[config.mk]
export PLATFORM = ihp-sg13g2
export DESIGN_NAME = program_loader
export DESIGN_NICKNAME = d
export VERILOG_FILES = /design/src/rtl/processor_pkg.sv /design/src/rtl/program_loader.sv
export SDC_FILE = /design/constraint.sdc
export NUM_CORES = 1
export LEC_CHECK = 0
export CAP_MARGIN = 40
export CORE_UTILIZATION = 55
export CTS_CLUSTER_SIZE = 7
export DETAILED_ROUTE_END_ITERATION = 6
export DONT_BUFFER_PORTS = 1
export PLACE_DENSITY = 0.75
export SYNTH_ARGS = -nofsm -noshare
export SYNTH_HDL_FRONTEND = slang
export SYNTH_SLANG_ARGS = --single-unit
[constraint.sdc]
create_clock -name clk -period 1.35 [get_ports clk]
set_clock_uncertainty 0.1 [all_clocks]
set_input_delay 0.0675 -clock clk [delete_from_list [all_inputs] [get_ports clk]]
set_output_delay 0.0675 -clock clk [all_outputs]
set_load 0.1 [all_outputs]
[src/rtl/processor_pkg.sv]
// Shared definitions for the program loader: loader state encoding and default widths.
package processor_pkg;

  localparam int INSTR_W_DEF = 8;
  localparam int ADDR_W_DEF  = 2;

  typedef enum logic [2:0] {
    ST_IDLE  = 3'd0,
    ST_LEN   = 3'd1,
    ST_DATA  = 3'd2,
    ST_CHECK = 3'd3,
    ST_DONE  = 3'd4,
    ST_ERR   = 3'd5
  } state_t;

endpackage

[src/rtl/program_loader.sv]
// Loads a length-prefixed, XOR-checksummed program from a host byte stream into
// program memory and releases the processor only after a verified load.
module program_loader
  import processor_pkg::*;
#(
  parameter int INSTR_W = INSTR_W_DEF,
  parameter int ADDR_W  = ADDR_W_DEF
) (
  input  logic               clk,
  input  logic               rst,
  input  logic               start,
  input  logic               in_valid,
  input  logic [INSTR_W-1:0] in_data,
  output logic               in_ready,
  output logic               mem_we,
  output logic [ADDR_W-1:0]  mem_addr,
  output logic [INSTR_W-1:0] mem_wdata,
  output logic               cpu_run,
  output logic               busy,
  output logic               error
);

  localparam int DEPTH = 2**ADDR_W;

  state_t             state, state_nxt;
  logic [ADDR_W:0]    cnt;
  logic [ADDR_W:0]    cnt_inc;
  logic [ADDR_W:0]    len;
  logic [INSTR_W-1:0] acc;
  logic               accept;
  logic               len_ok;
  logic               can_start;

  always_comb begin
    in_ready  = (state == ST_LEN) || (state == ST_DATA) || (state == ST_CHECK);
    busy      = in_ready;
    cpu_run   = (state == ST_DONE);
    error     = (state == ST_ERR);
    can_start = (state == ST_IDLE) || (state == ST_DONE) || (state == ST_ERR);
    accept    = in_valid & in_ready;
    len_ok    = (in_data != '0) && (in_data <= INSTR_W'(DEPTH));
    cnt_inc   = cnt + 1'b1;
  end

  always_comb begin
    state_nxt = state;
    case (state)
      ST_IDLE, ST_DONE, ST_ERR: if (start) state_nxt = ST_LEN;
      ST_LEN:   if (accept) state_nxt = len_ok ? ST_DATA : ST_ERR;
      ST_DATA:  if (accept && (cnt_inc == len)) state_nxt = ST_CHECK;
      ST_CHECK: if (accept) state_nxt = (in_data == acc) ? ST_DONE : ST_ERR;
      default:  state_nxt = ST_IDLE;
    endcase
  end

  // counter stops at len, so the address never wraps past N-1
  always_ff @(posedge clk) begin
    if (rst) begin
      state     <= ST_IDLE;
      cnt       <= '0;
      len       <= '0;
      acc       <= '0;
      mem_we    <= 1'b0;
      mem_addr  <= '0;
      mem_wdata <= '0;
    end else begin
      state  <= state_nxt;
      mem_we <= 1'b0;
      if (can_start && start) begin
        cnt <= '0;
        acc <= '0;
      end
      if ((state == ST_LEN) && accept && len_ok)
        len <= (ADDR_W+1)'(in_data);
      if ((state == ST_DATA) && accept) begin
        mem_we    <= 1'b1;
        mem_addr  <= cnt[ADDR_W-1:0];
        mem_wdata <= in_data;
        acc       <= acc ^ in_data;
        cnt       <= cnt_inc;
      end
    end
  end

endmodule

==> results of run 1 <==
[per-stage QoR]
step	setup TNS [ns]	instance area, µm²	setup slack (ns)
after global routing	0	3510	0.00265
after global placement	0	3160	0.148
after floorplan	-0.0265	3080	-0.0265
final	0	3510	0.0550
after CTS	0	3430	0.0368
after detailed placement	0	3160	0.101
[layout make-up]
type / count / area [µm²]
tie: 28 / 203
sequential: 28 / 1370
fill: 251 / 1380
inverter: 7 / 38.1
multi-input combinational: 140 / 1360
clock buffer: 5 / 72.6
timing repair buffer: 43 / 464
[metal layers]
| metal | wire [µm] | part of all wire, % | global-route usage [%] | vias to the layer above |
|---|---|---|---|---|
| Metal1 | - | - | - | 762 |
| Metal2 | 3200 | 54 | 18.7 | 670 |
| Metal3 | 2310 | 39 | 9.93 | 55 |
| Metal4 | 376 | 6.4 | 0.213 | 0 |
| Metal5 | 0 | 0 | 0 | - |
[worst min-delay path by stage]
stage | startpoint | end | slack, ns | depth (start not counted)
floorplan | in_data[0] | mem_wdata[0] | 0.07 | 2
global placement | rst | len[2] | 0.03 | 1
detailed placement | rst | len[2] | 0.03 | 1
CTS | in_data[3] | acc[3] | 0.009 | 3
global route | in_data[3] | acc[3] | 0.02 | 3
finish | in_data[3] | acc[3] | 0.01 | 3
[layout by cell type (no fill, tap or decap), drive strengths merged]
master       Yosys  routed
dfrbpq          28      28
inv              7       7
or4              1       1
a21o             1       1
a21oi           20      20
nand4            2       2
o21ai           11      11
nand2           29      29
mux2             1       1
xor2             2       2
nor2b           14      14
nand2b          10      10
or3              3       3
xnor2            3       3
tiehi            1      28
dlygate4sd3      0      12
nor4             6       6
nor2            17      17
and2             1       1
buf             11      36
or2              2       2
nand3b           1       1
a221oi           2       2
nor3             4       4
a22oi           10      10
[registers in the layout, indices dropped and copies added, names as in the netlist]
| register | count |
|---|---|
| mem_wdata | 8 |
| len | 3 |
| state | 3 |
| acc | 8 |
| mem_we | 1 |
| mem_addr | 2 |
| cnt | 3 |
[cells by family (layout without fill, tap and decap cells)]
| kind of cell | Yosys count | count (layout) | synth area share, % |
|---|---|---|---|
| XOR/XNOR | 5 | 5 | 2.53 |
| AND/OR/NAND/NOR | 90 | 90 | 28.2 |
| multiplexers | 1 | 1 | 0.631 |
| flip-flops | 28 | 28 | 47.7 |
| other | 1 | 28 | 0.253 |
| AO/OA/AOI/OAI | 44 | 44 | 15.6 |
| buffers and inverters | 18 | 55 | 5.11 |
[tightest hold or removal path: stages]
cell and delay (ns):
sg13g2_o21ai_1 0.05, sg13g2_a22oi_1 0.10, sg13g2_nor2_1 0.05
[power groups by stage]
| stage | clock (µW) | combinational (µW) | sequential [µW] |
|---|---|---|---|
| 2_1_floorplan | 0 | 90.9 | 1140 |
| 3_3_place_gp | 0 | 88.8 | 1140 |
| 3_5_place_dp | 0 | 91.8 | 1140 |
| 4_1_cts | 314 | 126 | 1130 |
| 5_1_grt | 337 | 143 | 1120 |
| 6_report | 309 | 134 | 1130 |
[timing repair]
action,CTS,global route
endpoints found under the hold margin,28,0
setup endpoints to repair,0,6
setup buffers,0,3
gates resized for setup,0,2
hold buffers,12,0
==> flow_summary.rst, run 1 <==
.. list-table::
   :header-rows: 1

   * - Metric
     - Value
   * - Outcome
     - finished, final reports clean
   * - Via count
     - 1487
   * - Most frequent cell on the critical path
     - sg13g2_nor4_1
   * - PnR Total Power
     - 1570 µW
   * - Max rail drop VDD
     - 5070 µV
   * - Worst Path Arrival
     - 1.27 ns
   * - Areal power density over the cells
     - 446 nW/µm²
   * - Number of cells on the critical path
     - 7
   * - Vias in the first global route
     - 1388
   * - Die H
     - 107 µm
   * - Fraction of layout instances using a drive strength above 1
     - 9.56%
   * - Initial core utilization
     - 58.7%
   * - Overflow left after global routing
     - 0
   * - Number of antenna violations at the first check in global routing
     - 0
   * - Setup repair after global routing missed its margin
     - no
   * - Reg2reg start
     - cnt[0]
   * - Destination of the worst register-to-register timing path
     - state[0]
   * - Vias per Instance
     - 5.92
   * - Library cell with the largest summed area after synthesis
     - sg13g2_dfrbpq_1
   * - Sum of net half-perimeters after detailed placement
     - 4.17 mm
   * - Final weighted congestion in routability-driven placement
     - 0.492
   * - Inst Count DP
     - 227
   * - Data required time of the worst path
     - 1.33 ns
   * - Number of clock buffers inserted by TritonCTS
     - 5
   * - Core box area
     - 4900 µm²
   * - Pins over their fanout limit
     - 0
   * - Pin count of the biggest net entering global routing
     - 29
   * - Ant. Diodes
     - 0
   * - Relative contribution of the clock network to total power
     - 19.7%
   * - Final standard cell count with taps included and fillers excluded
     - 251
   * - Average instance area after synthesis
     - 15.4 µm²
   * - Setup crit end
     - state[0]
   * - Tightest hold margin
     - 0.0133 ns
   * - Total number of H-tree levels
     - 2
   * - Count of boundary I/O pins
     - 27
   * - Minimum setup slack among reg-to-reg paths
     - 0.06 ns
   * - Final-stage net count
     - 265
   * - Number of buffers added on ports
     - 0
   * - Min cycle time layout
     - 1.29 ns
   * - Critical Path Sink Type
     - register
   * - Top cell types by occurrence after synthesis
     - 29 x sg13g2_nand2_1, 28 x sg13g2_dfrbpq_1, 17 x sg13g2_a21oi_1
   * - Routed Wire Length
     - 5.88 mm
   * - Primary FF master, synth
     - sg13g2_dfrbpq_1
   * - Part of the power in combinational logic
     - 8.5%
   * - Slew at the pin with the worst max-slew slack
     - 0.427 ns
   * - Combined area of all synthesized cells
     - 2870 µm²
   * - Delay contributed by the slowest stage of the critical path
     - 0.40 ns
   * - Cells taking the most area after synthesis
     - sg13g2_dfrbpq_1 48%, sg13g2_nand2_1 7.3%, sg13g2_a21oi_1 5.4%, sg13g2_nor2b_1 4.1%, sg13g2_nor2_1 4.0%
   * - Part of the Yosys area used for sequential elements
     - 47.7%
   * - Synthesis-to-layout area growth
     - 22.3%
   * - Overall global routing resource usage
     - 6.92%
   * - Count of buffering cells on the critical path with inverters included
     - 1
   * - Skew-Pair Late Insertion Delay
     - 0.20 ns
   * - Max Cap Viol
     - 0
   * - Clock-pin transition on the worst setup and hold timing paths
     - 0.05 ns
   * - Count of standard-cell rows
     - 18
   * - Cell variety after synth
     - 33
   * - Mapped Cells
     - 187
   * - Most used standard cell by instance count after synthesis
     - sg13g2_nand2_1
   * - Number of iterations in the first detailed-routing pass
     - 4
   * - Class of the worst hold path
     - input pin to register
   * - Detailed Route Iter0 Violations
     - 101
   * - Slew Limit Headroom
     - 83.0%
   * - Wire length of the first global-routing pass
     - 8.73 mm
   * - Fraction of post-synthesis cell area in the top cell type by area
     - 47.7%
   * - Clock tree buffer depth
     - 2
   * - Tap Cells
     - 0
   * - Number of synthesized register bits
     - 28
   * - Final number of hold-violating endpoints
     - 0
   * - Maximum fanout along the worst path
     - 5
   * - Final setup viols
     - 0
   * - Cell breakdown of the critical path
     - dlygate4sd3_1 -> nor2b_1 -> nor4_1 -> nand4_1 -> or4_1 -> a21oi_1 -> nor4_1
   * - Leakage Power
     - 0.100 µW
   * - Net Sw Frac
     - 16.5%
   * - Final period utilization
     - 95.9%
   * - Dominant delay contributor by cell family on the critical path
     - simple AND/OR/NAND/NOR gates
   * - Achievable clock frequency
     - 772 MHz
   * - Root cell of the clock tree
     - sg13g2_buf_4
   * - DIE WIDTH
     - 107 µm
   * - Critical Path Slowest Stage Cell
     - sg13g2_dlygate4sd3_1
   * - CTS tree
     - done
   * - Category of the most critical setup path
     - input pin to register
   * - Number of sinks driven by the clock tree
     - 28
   * - Remaining antenna violation count after routing
     - 0
   * - Length in cells of the worst reg-to-reg path
     - 6
   * - Switch Pwr
     - 259 µW
   * - Final Max Slew Viols
     - 0
   * - Total number of yosys warnings
     - 1
   * - Full die area
     - 11500 µm²
   * - Origin of the worst setup path
     - in_data[1]
   * - End-of-flow core utilization
     - 71.7%
   * - Number of DRC violations after detailed routing
     - 0
   * - Power share of the sequential group
     - 71.8%
   * - WL per Instance
     - 23.4 µm
   * - CP startpoint kind
     - input pin
   * - Cell-internal power
     - 1310 µW
No activity file was read; power rests on OpenSTA's default activity.
==> run 2: changes to the inputs <==
- PLACE_DENSITY: 0.75 -> 0.79
- RECOVER_POWER: default -> 25
- REMOVE_ABC_BUFFERS: default -> 1
==> run 2 against run 1 <==
  * The flow now finishes with violations (negative hold slack, max-fanout violations)
  * Count of clock-buffer cells in the layout stayed put
  * Die area stayed put
  * First-iteration DRC count down 7.9%
  * Wire length is 12% lower
  * Via count down 6.3%
  * Non-clock buffer count shrank 7
  * Design area is 1.9% lower
  * Global-route usage down 0.42 points
  * Hold slack got worse by 0.022 ns
  * Critical path depth shrank 1
  * Sequential share of layout area rose by 0.92 points
  * Critical path type is now register to register
  * Critical endpoint is now acc[0]
  * Largest cell class unchanged
  * Highest routed layer unchanged
==> flow_summary.rst, run 2 (same netlist as run 1, synthesis figures left out) <==
.. list-table::
   :header-rows: 1

   * - Metric
     - Value
   * - Outcome
     - complete, but fails checks (was finished, final reports clean)
   * - Failing checks
     - negative hold slack, max-fanout violations
   * - Cell-internal power
     - 1310 µW (about the same)
   * - Vias per Instance
     - 5.71 (was 5.92)
   * - Number of sinks driven by the clock tree
     - 28 (unchanged)
   * - Overall global routing resource usage
     - 6.51% (was 6.92%)
   * - Synthesis-to-layout area growth
     - 19.9% (was 22.3%)
   * - Number of buffers added on ports
     - 0 (unchanged)
   * - Count of buffering cells on the critical path with inverters included
     - 1 (unchanged)
   * - Ant. Diodes
     - 0 (unchanged)
   * - Min cycle time layout
     - 1.22 ns (was 1.29 ns)
   * - PnR Total Power
     - 1550 µW (was 1570 µW)
   * - Leakage Power
     - 0.106 µW (was 0.100 µW)
   * - Net Sw Frac
     - 15.8% (was 16.5%)
   * - Final setup viols
     - 0 (unchanged)
   * - Wire length of the first global-routing pass
     - 8.29 mm (was 8.73 mm)
   * - CP startpoint kind
     - register (was input pin)
   * - Commonest non-fill, non-tap cell in the layout
     - sg13g2_nand2_1 (unchanged)
   * - Relative contribution of the clock network to total power
     - 19.4% (was 19.7%)
   * - Switch Pwr
     - 245 µW (was 259 µW)
   * - Routed Wire Length
     - 5.15 mm (was 5.88 mm)
   * - Final Max Slew Viols
     - 0 (unchanged)
   * - End-of-flow core utilization
     - 70.4% (was 71.7%)
   * - Category of the most critical setup path
     - register to register (was input pin to register)
   * - Pins over their fanout limit
     - 1 (was 0)
   * - Worst Path Arrival
     - 1.17 ns (was 1.27 ns)
   * - Number of DRC violations after detailed routing
     - 0 (unchanged)
   * - Areal power density over the cells
     - 451 nW/µm² (was 446 nW/µm²)
   * - Via count
     - 1393 (was 1487)
   * - Registers with the most flip-flops
     - acc x8, mem_wdata x8 (unchanged)
   * - Slew Limit Headroom
     - 78.1% (was 83.0%)
   * - Pin count of the biggest net entering global routing
     - 29 (unchanged)
   * - Part of the power in combinational logic
     - 8.1% (was 8.5%)
   * - Critical Path Slowest Stage Cell
     - sg13g2_dfrbpq_1 (was sg13g2_dlygate4sd3_1)
   * - Detailed Route Iter0 Violations
     - 93 (was 101)
   * - Number of clock buffers inserted by TritonCTS
     - 5 (unchanged)
   * - Max rail drop VDD
     - 4600 µV (was 5070 µV)
   * - Power share of the sequential group
     - 72.5% (was 71.8%)
   * - Class of the worst hold path
     - input pin to register (unchanged)
   * - Data required time of the worst path
     - 1.30 ns (was 1.33 ns)
   * - Root cell of the clock tree
     - sg13g2_buf_4 (unchanged)
   * - Skew-Pair Late Insertion Delay
     - 0.19 ns (was 0.20 ns)
   * - WL per Instance
     - 21.1 µm (was 23.4 µm)
   * - Core box area
     - 4900 µm² (unchanged)
   * - Die H
     - 107 µm (unchanged)
   * - Number of antenna violations at the first check in global routing
     - 0 (unchanged)
   * - Final period utilization
     - 90.1% (was 95.9%)
   * - Number of iterations in the first detailed-routing pass
     - 4 (unchanged)
   * - Delay contributed by the slowest stage of the critical path
     - 0.21 ns (was 0.40 ns)
   * - Remaining antenna violation count after routing
     - 0 (unchanged)
   * - Count of boundary I/O pins
     - 27 (unchanged)
   * - Fill cell count
     - 245 (was 251)
   * - Achievable clock frequency
     - 822 MHz (was 772 MHz)
   * - DIE WIDTH
     - 107 µm (unchanged)
   * - Maximum fanout along the worst path
     - 7 (was 5)
   * - Slew at the pin with the worst max-slew slack
     - 0.548 ns (was 0.427 ns)
   * - Tap Cells
     - 0 (unchanged)
   * - Critical Path Sink Type
     - register (unchanged)
   * - Fraction of layout instances using a drive strength above 1
     - 10.2% (was 9.56%)
   * - Cell breakdown of the critical path
     - nand3b_1 -> nand2b_2 -> buf_2 -> o21ai_1 -> a22oi_1 -> nor2_1 (was dlygate4sd3_1 -> nor2b_1 -> nor4_1 -> nand4_1 -> or4_1 -> a21oi_1 -> nor4_1)
   * - Most frequent cells in the layout
     - 29 x sg13g2_nand2_1, 28 x sg13g2_tiehi, 25 x sg13g2_dfrbpq_1 (was 29 x sg13g2_nand2_1, 28 x sg13g2_dfrbpq_1, 28 x sg13g2_tiehi)
   * - Dominant delay contributor by cell family on the critical path
     - simple AND/OR/NAND/NOR gates (unchanged)
   * - Final-stage net count
     - 258 (was 265)
   * - Clock-pin transition on the worst setup and hold timing paths
     - 0.05 ns (about the same)
   * - CTS tree
     - done (unchanged)
   * - Final number of hold-violating endpoints
     - 4 (was 0)
   * - Total number of H-tree levels
     - 2 (unchanged)
   * - Sum of net half-perimeters after detailed placement
     - 3.78 mm (was 4.17 mm)
   * - Overflow left after global routing
     - 0 (unchanged)
   * - Tightest hold margin
     - -0.00878 ns (was 0.0133 ns)
   * - Vias in the first global route
     - 1390 (was 1388)
   * - Setup repair after global routing missed its margin
     - no (unchanged)
   * - Initial core utilization
     - 58.7% (unchanged)
   * - Count of standard-cell rows
     - 18 (unchanged)
   * - Clock tree buffer depth
     - 2 (unchanged)
   * - Max Cap Viol
     - 0 (unchanged)
   * - Full die area
     - 11500 µm² (unchanged)
   * - Setup TNS Final
     - 0 ns (unchanged)
   * - Final weighted congestion in routability-driven placement
     - 0.476 (was 0.492)
-- run 2: routing by layer --
layer | global-route usage [%] | wire length [µm] | vias up
Metal4 | 0 | 147 | 0
Metal3 | 9.70 | 2190 | 34
Metal1 | - | - | 743
Metal2 | 17.2 | 2810 | 616
Metal5 | 0 | 0 | -
-- run 2: what timing repair did --
item / 4_1_cts / 5_1_grt
hold buffers: 2 / 10
setup buffers: 0 / 1
resized for setup: 0 / 7
endpoints found under the hold margin: 28 / 27
setup endpoints to repair: 0 / 9
-- run 2: power by group through the flow --
stage	Sequential, µW	Combinational (µW)	Clock, µW
floorplan	1140	72.5	0
global placement	1140	87.8	0
detailed placement	1140	89.7	0
CTS	1130	94.6	311
global route	1130	137	334
finish	1130	125	302
-- run 2: final timing paths --
check	startpoint	end	slack (ns)	cells past startpoint
hold reg to reg	mem_wdata[7]	mem_wdata[7]	0.20	2
hold / removal	in_data[5]	acc[5]	-0.009	3
setup reg to reg	state[2]	acc[0]	0.13	6
setup / recovery	state[2]	acc[0]	0.13	6
-- run 2: worst register-to-register path, stage by stage, from the launching register on --
cell and delay, ns:
sg13g2_dfrbpq_1 0.21, sg13g2_nand3b_1 0.18, sg13g2_nand2b_2 0.18, sg13g2_buf_2 0.13, sg13g2_o21ai_1 0.10, sg13g2_a22oi_1 0.09
sg13g2_nor2_1 0.08
-- run 2: through the flow --
stage          cells  hold WS [ns]  setup slack (ns)  cell area (µm²)
2_1_floorplan    203        0.0174             -1.04             2960
3_3_place_gp     226        0.0280             0.119             3150
3_5_place_dp     226        0.0351            0.0369             3150
4_1_cts          233        -0.170            0.0173             3250
5_1_grt          244       0.00500            0.0203             3450
6_report         244      -0.00878             0.134             3450
-- run 2: cell type report --
class / count / area [µm²] / share of cell area, %
flip-flops and latches: 28 / 1380 / 39.9
multi-input cells: 140 / 1370 / 39.6
repair buffers: 36 / 390 / 11.3
tie cells: 28 / 203 / 5.89
clock buffers: 5 / 72.6 / 2.11
inverters: 7 / 38.1 / 1.11
==> run 3: changes to the inputs <==
- clock period: 1.35 -> 1.5 ns (I/O delays scaled with it)
==> run 3 against run 2 <==
  * The flow now finishes without violations
  * Global-route usage up 0.30 points
  * Die area did not move
  * Register-to-register slack is essentially flat
  * Sequential power decreased by 11%
  * Worst setup slack got worse by 0.0096 ns
  * Non-clock buffer count grew 2
  * Largest power group unchanged
  * Highest routed layer unchanged
==> flow_summary.rst, run 3 (same netlist as run 1, synthesis figures left out) <==
.. list-table::
   :header-rows: 1

   * - Metric
     - Value
   * - Clock-pin transition on the worst setup and hold timing paths
     - 0.05 ns (about the same)
   * - Relative contribution of the clock network to total power
     - 19.7% (was 19.4%)
   * - Category of the most critical setup path
     - register to register (unchanged)
   * - Fraction of layout instances using a drive strength above 1
     - 6.91% (was 10.2%)
   * - Via count
     - 1462 (was 1393)
   * - Routed Wire Length
     - 5.47 mm (was 5.15 mm)
   * - Setup repair after global routing missed its margin
     - no (unchanged)
   * - Remaining antenna violation count after routing
     - 0 (unchanged)
   * - Data required time of the worst path
     - 1.47 ns (was 1.30 ns)
   * - Most frequent cells in the layout
     - 29 x sg13g2_nand2_1, 28 x sg13g2_dfrbpq_1, 28 x sg13g2_tiehi (was 29 x sg13g2_nand2_1, 28 x sg13g2_tiehi, 25 x sg13g2_dfrbpq_1)
   * - Leakage Power
     - 0.107 µW (was 0.106 µW)
   * - Number of antenna violations at the first check in global routing
     - 0 (unchanged)
   * - Die H
     - 107 µm (unchanged)
   * - Pin count of the biggest net entering global routing
     - 29 (unchanged)
   * - Worst Path Arrival
     - 1.35 ns (was 1.17 ns)
   * - Final weighted congestion in routability-driven placement
     - 0.477 (was 0.476)
   * - Ant. Diodes
     - 0 (unchanged)
   * - CP startpoint kind
     - register (unchanged)
   * - Length in cells of the worst reg-to-reg path
     - 6 (unchanged)
   * - Achievable clock frequency
     - 727 MHz (was 822 MHz)
   * - Final-stage net count
     - 260 (was 258)
   * - Final Max Slew Viols
     - 0 (unchanged)
   * - Final number of hold-violating endpoints
     - 0 (was 4)
   * - Net Sw Frac
     - 16.3% (was 15.8%)
   * - Final setup viols
     - 0 (unchanged)
   * - Count of buffering cells on the critical path with inverters included
     - 1 (unchanged)
   * - Total number of H-tree levels
     - 2 (unchanged)
   * - Part of the power in combinational logic
     - 8.1% (about the same)
   * - Min cycle time layout
     - 1.38 ns (was 1.22 ns)
   * - Tap Cells
     - 0 (unchanged)
   * - Critical Path Slowest Stage Cell
     - sg13g2_nand2b_1 (was sg13g2_dfrbpq_1)
   * - Maximum fanout along the worst path
     - 8 (was 7)
   * - Power share of the sequential group
     - 72.2% (was 72.5%)
   * - WL per Instance
     - 22.2 µm (was 21.1 µm)
   * - Max rail drop VDD
     - 3520 µV (was 4600 µV)
   * - Post-CTS setup repair buffer count
     - 0 (unchanged)
   * - Count of standard-cell rows
     - 18 (unchanged)
   * - Tightest hold margin
     - 0.0182 ns (was -0.00878 ns)
   * - Pins over their fanout limit
     - 0 (was 1)
   * - Areal power density over the cells
     - 411 nW/µm² (was 451 nW/µm²)
   * - Slew Limit Headroom
     - 83.2% (was 78.1%)
   * - Number of cells on the critical path
     - 6 (unchanged)
   * - Number of buffers added on ports
     - 0 (unchanged)
   * - Detailed Route Iter0 Violations
     - 85 (was 93)
   * - Full die area
     - 11500 µm² (unchanged)
   * - Core box area
     - 4900 µm² (unchanged)
   * - Clock tree buffer depth
     - 2 (unchanged)
   * - Vias per Instance
     - 5.94 (was 5.71)
   * - Number of instances on the worst hold path
     - 3 (unchanged)
   * - Wire length of the first global-routing pass
     - 8.60 mm (was 8.29 mm)
   * - Final period utilization
     - 91.7% (was 90.1%)
   * - Cell-internal power
     - 1170 µW (was 1310 µW)
   * - Initial core utilization
     - 58.7% (unchanged)
   * - Slew at the pin with the worst max-slew slack
     - 0.422 ns (was 0.548 ns)
   * - Commonest non-fill, non-tap cell in the layout
     - sg13g2_nand2_1 (unchanged)
   * - DIE WIDTH
     - 107 µm (unchanged)
   * - Max Cap Viol
     - 0 (unchanged)
   * - Outcome
     - finished, final reports clean (was complete, but fails checks)
   * - Class of the worst hold path
     - input pin to register (unchanged)
   * - Overflow left after global routing
     - 0 (unchanged)
   * - Number of clock buffers inserted by TritonCTS
     - 5 (unchanged)
   * - Count of boundary I/O pins
     - 27 (unchanged)
   * - Skew-Pair Late Insertion Delay
     - 0.20 ns (was 0.19 ns)
   * - Number of sinks driven by the clock tree
     - 28 (unchanged)
   * - Number of DRC violations after detailed routing
     - 0 (unchanged)
   * - Synthesis-to-layout area growth
     - 19.0% (was 19.9%)
   * - Sum of net half-perimeters after detailed placement
     - 3.88 mm (was 3.78 mm)
   * - Switch Pwr
     - 229 µW (was 245 µW)
   * - Place WS
     - 0.184 ns (was 0.0369 ns)
   * - Registers with the most flip-flops
     - acc x8, mem_wdata x8 (unchanged)
   * - Overall global routing resource usage
     - 6.81% (was 6.51%)
   * - Root cell of the clock tree
     - sg13g2_buf_4 (unchanged)
   * - Critical Path Sink Type
     - register (unchanged)
   * - Vias in the first global route
     - 1468 (was 1390)
   * - CTS tree
     - done (unchanged)
   * - Dominant delay contributor by cell family on the critical path
     - simple AND/OR/NAND/NOR gates (unchanged)
   * - Delay contributed by the slowest stage of the critical path
     - 0.26 ns (was 0.21 ns)
   * - Cell breakdown of the critical path
     - nand3b_1 -> nand2b_1 -> buf_1 -> o21ai_1 -> a22oi_1 -> nor2_1 (was nand3b_1 -> nand2b_2 -> buf_2 -> o21ai_1 -> a22oi_1 -> nor2_1)
   * - Worst setup slack after layout
     - 0.124 ns (was 0.134 ns)
   * - Post-CTS resize count
     - 0 (unchanged)
   * - Number of iterations in the first detailed-routing pass
     - 4 (unchanged)
==> run 3: changes by cell type in the layout (fill, tap and decap cells not counted) <==
cell and delta:
sg13g2_a21o_1 +1, sg13g2_nand2b_2 -1, sg13g2_nand2b_1 +1, sg13g2_buf_4 -1, sg13g2_buf_2 -1, sg13g2_dfrbpq_1 +3
sg13g2_dfrbpq_2 -3, sg13g2_dlygate4sd3_1 -1, sg13g2_nor4_1 +1, sg13g2_nor4_2 -1, sg13g2_a21o_2 -1, sg13g2_buf_1 +5
==> run 3: timing repair <==
| action | in CTS | in global routing |
|---|---|---|
| hold endpoints to repair | 28 | 0 |
| setup endpoints to repair | 0 | 0 |
| hold buffers | 11 | 0 |
==> run 3: final cells by class <==
class                      instances  area [µm²]
fill                             245        1480
sequential                        28        1370
multi-input combinational        140        1350
timing repair buffer              38         386
tie                               28         203
clock buffer                       5        72.6
inverter                           7        38.1
==> run 3: tightest hold or removal path, delay by kind of cell <==
kind	cells	cell delay, ns
AOI/OAI and AO/OA	2	0.17
and+or+nand+nor	1	0.04
==> run 3: routing by layer <==
| metal | vias to the layer above | global-route usage, % | wire (µm) |
|---|---|---|---|
| Metal1 | 751 | - | - |
| Metal2 | 661 | 18.0 | 2970 |
| Metal3 | 50 | 10.0 | 2250 |
| Metal4 | 0 | 0.213 | 251 |
| Metal5 | - | 0 | 0 |
==> run 3: final timing paths <==
kind                 from           end  slack (ns)
max              state[2]        acc[1]        0.12
min            in_data[6]        acc[6]        0.02
max reg2reg      state[2]        acc[1]        0.12
min reg2reg  mem_wdata[5]  mem_wdata[5]        0.20
==> run 3: power groups by stage <==
stage	Sequential, µW	Clock [µW]	Combinational, µW
2_1_floorplan	1030	0	65.2
5_1_grt	1010	309	124
3_3_place_gp	1030	0	77.7
3_5_place_dp	1030	0	79.5
6_report	1010	277	113
4_1_cts	1010	288	109
==> run 3: through the flow <==
step	total power [µW]	util [%]	area (µm²)	TNS, ns	cells
floorplan	1090	-	2960	-3.02	203
global placement	1110	64.1	3140	0	226
detailed placement	1110	64.1	3140	0	226
CTS	1410	69.2	3390	0	242
global route	1450	69.8	3420	0	246
finish	1400	69.8	3420	0	246
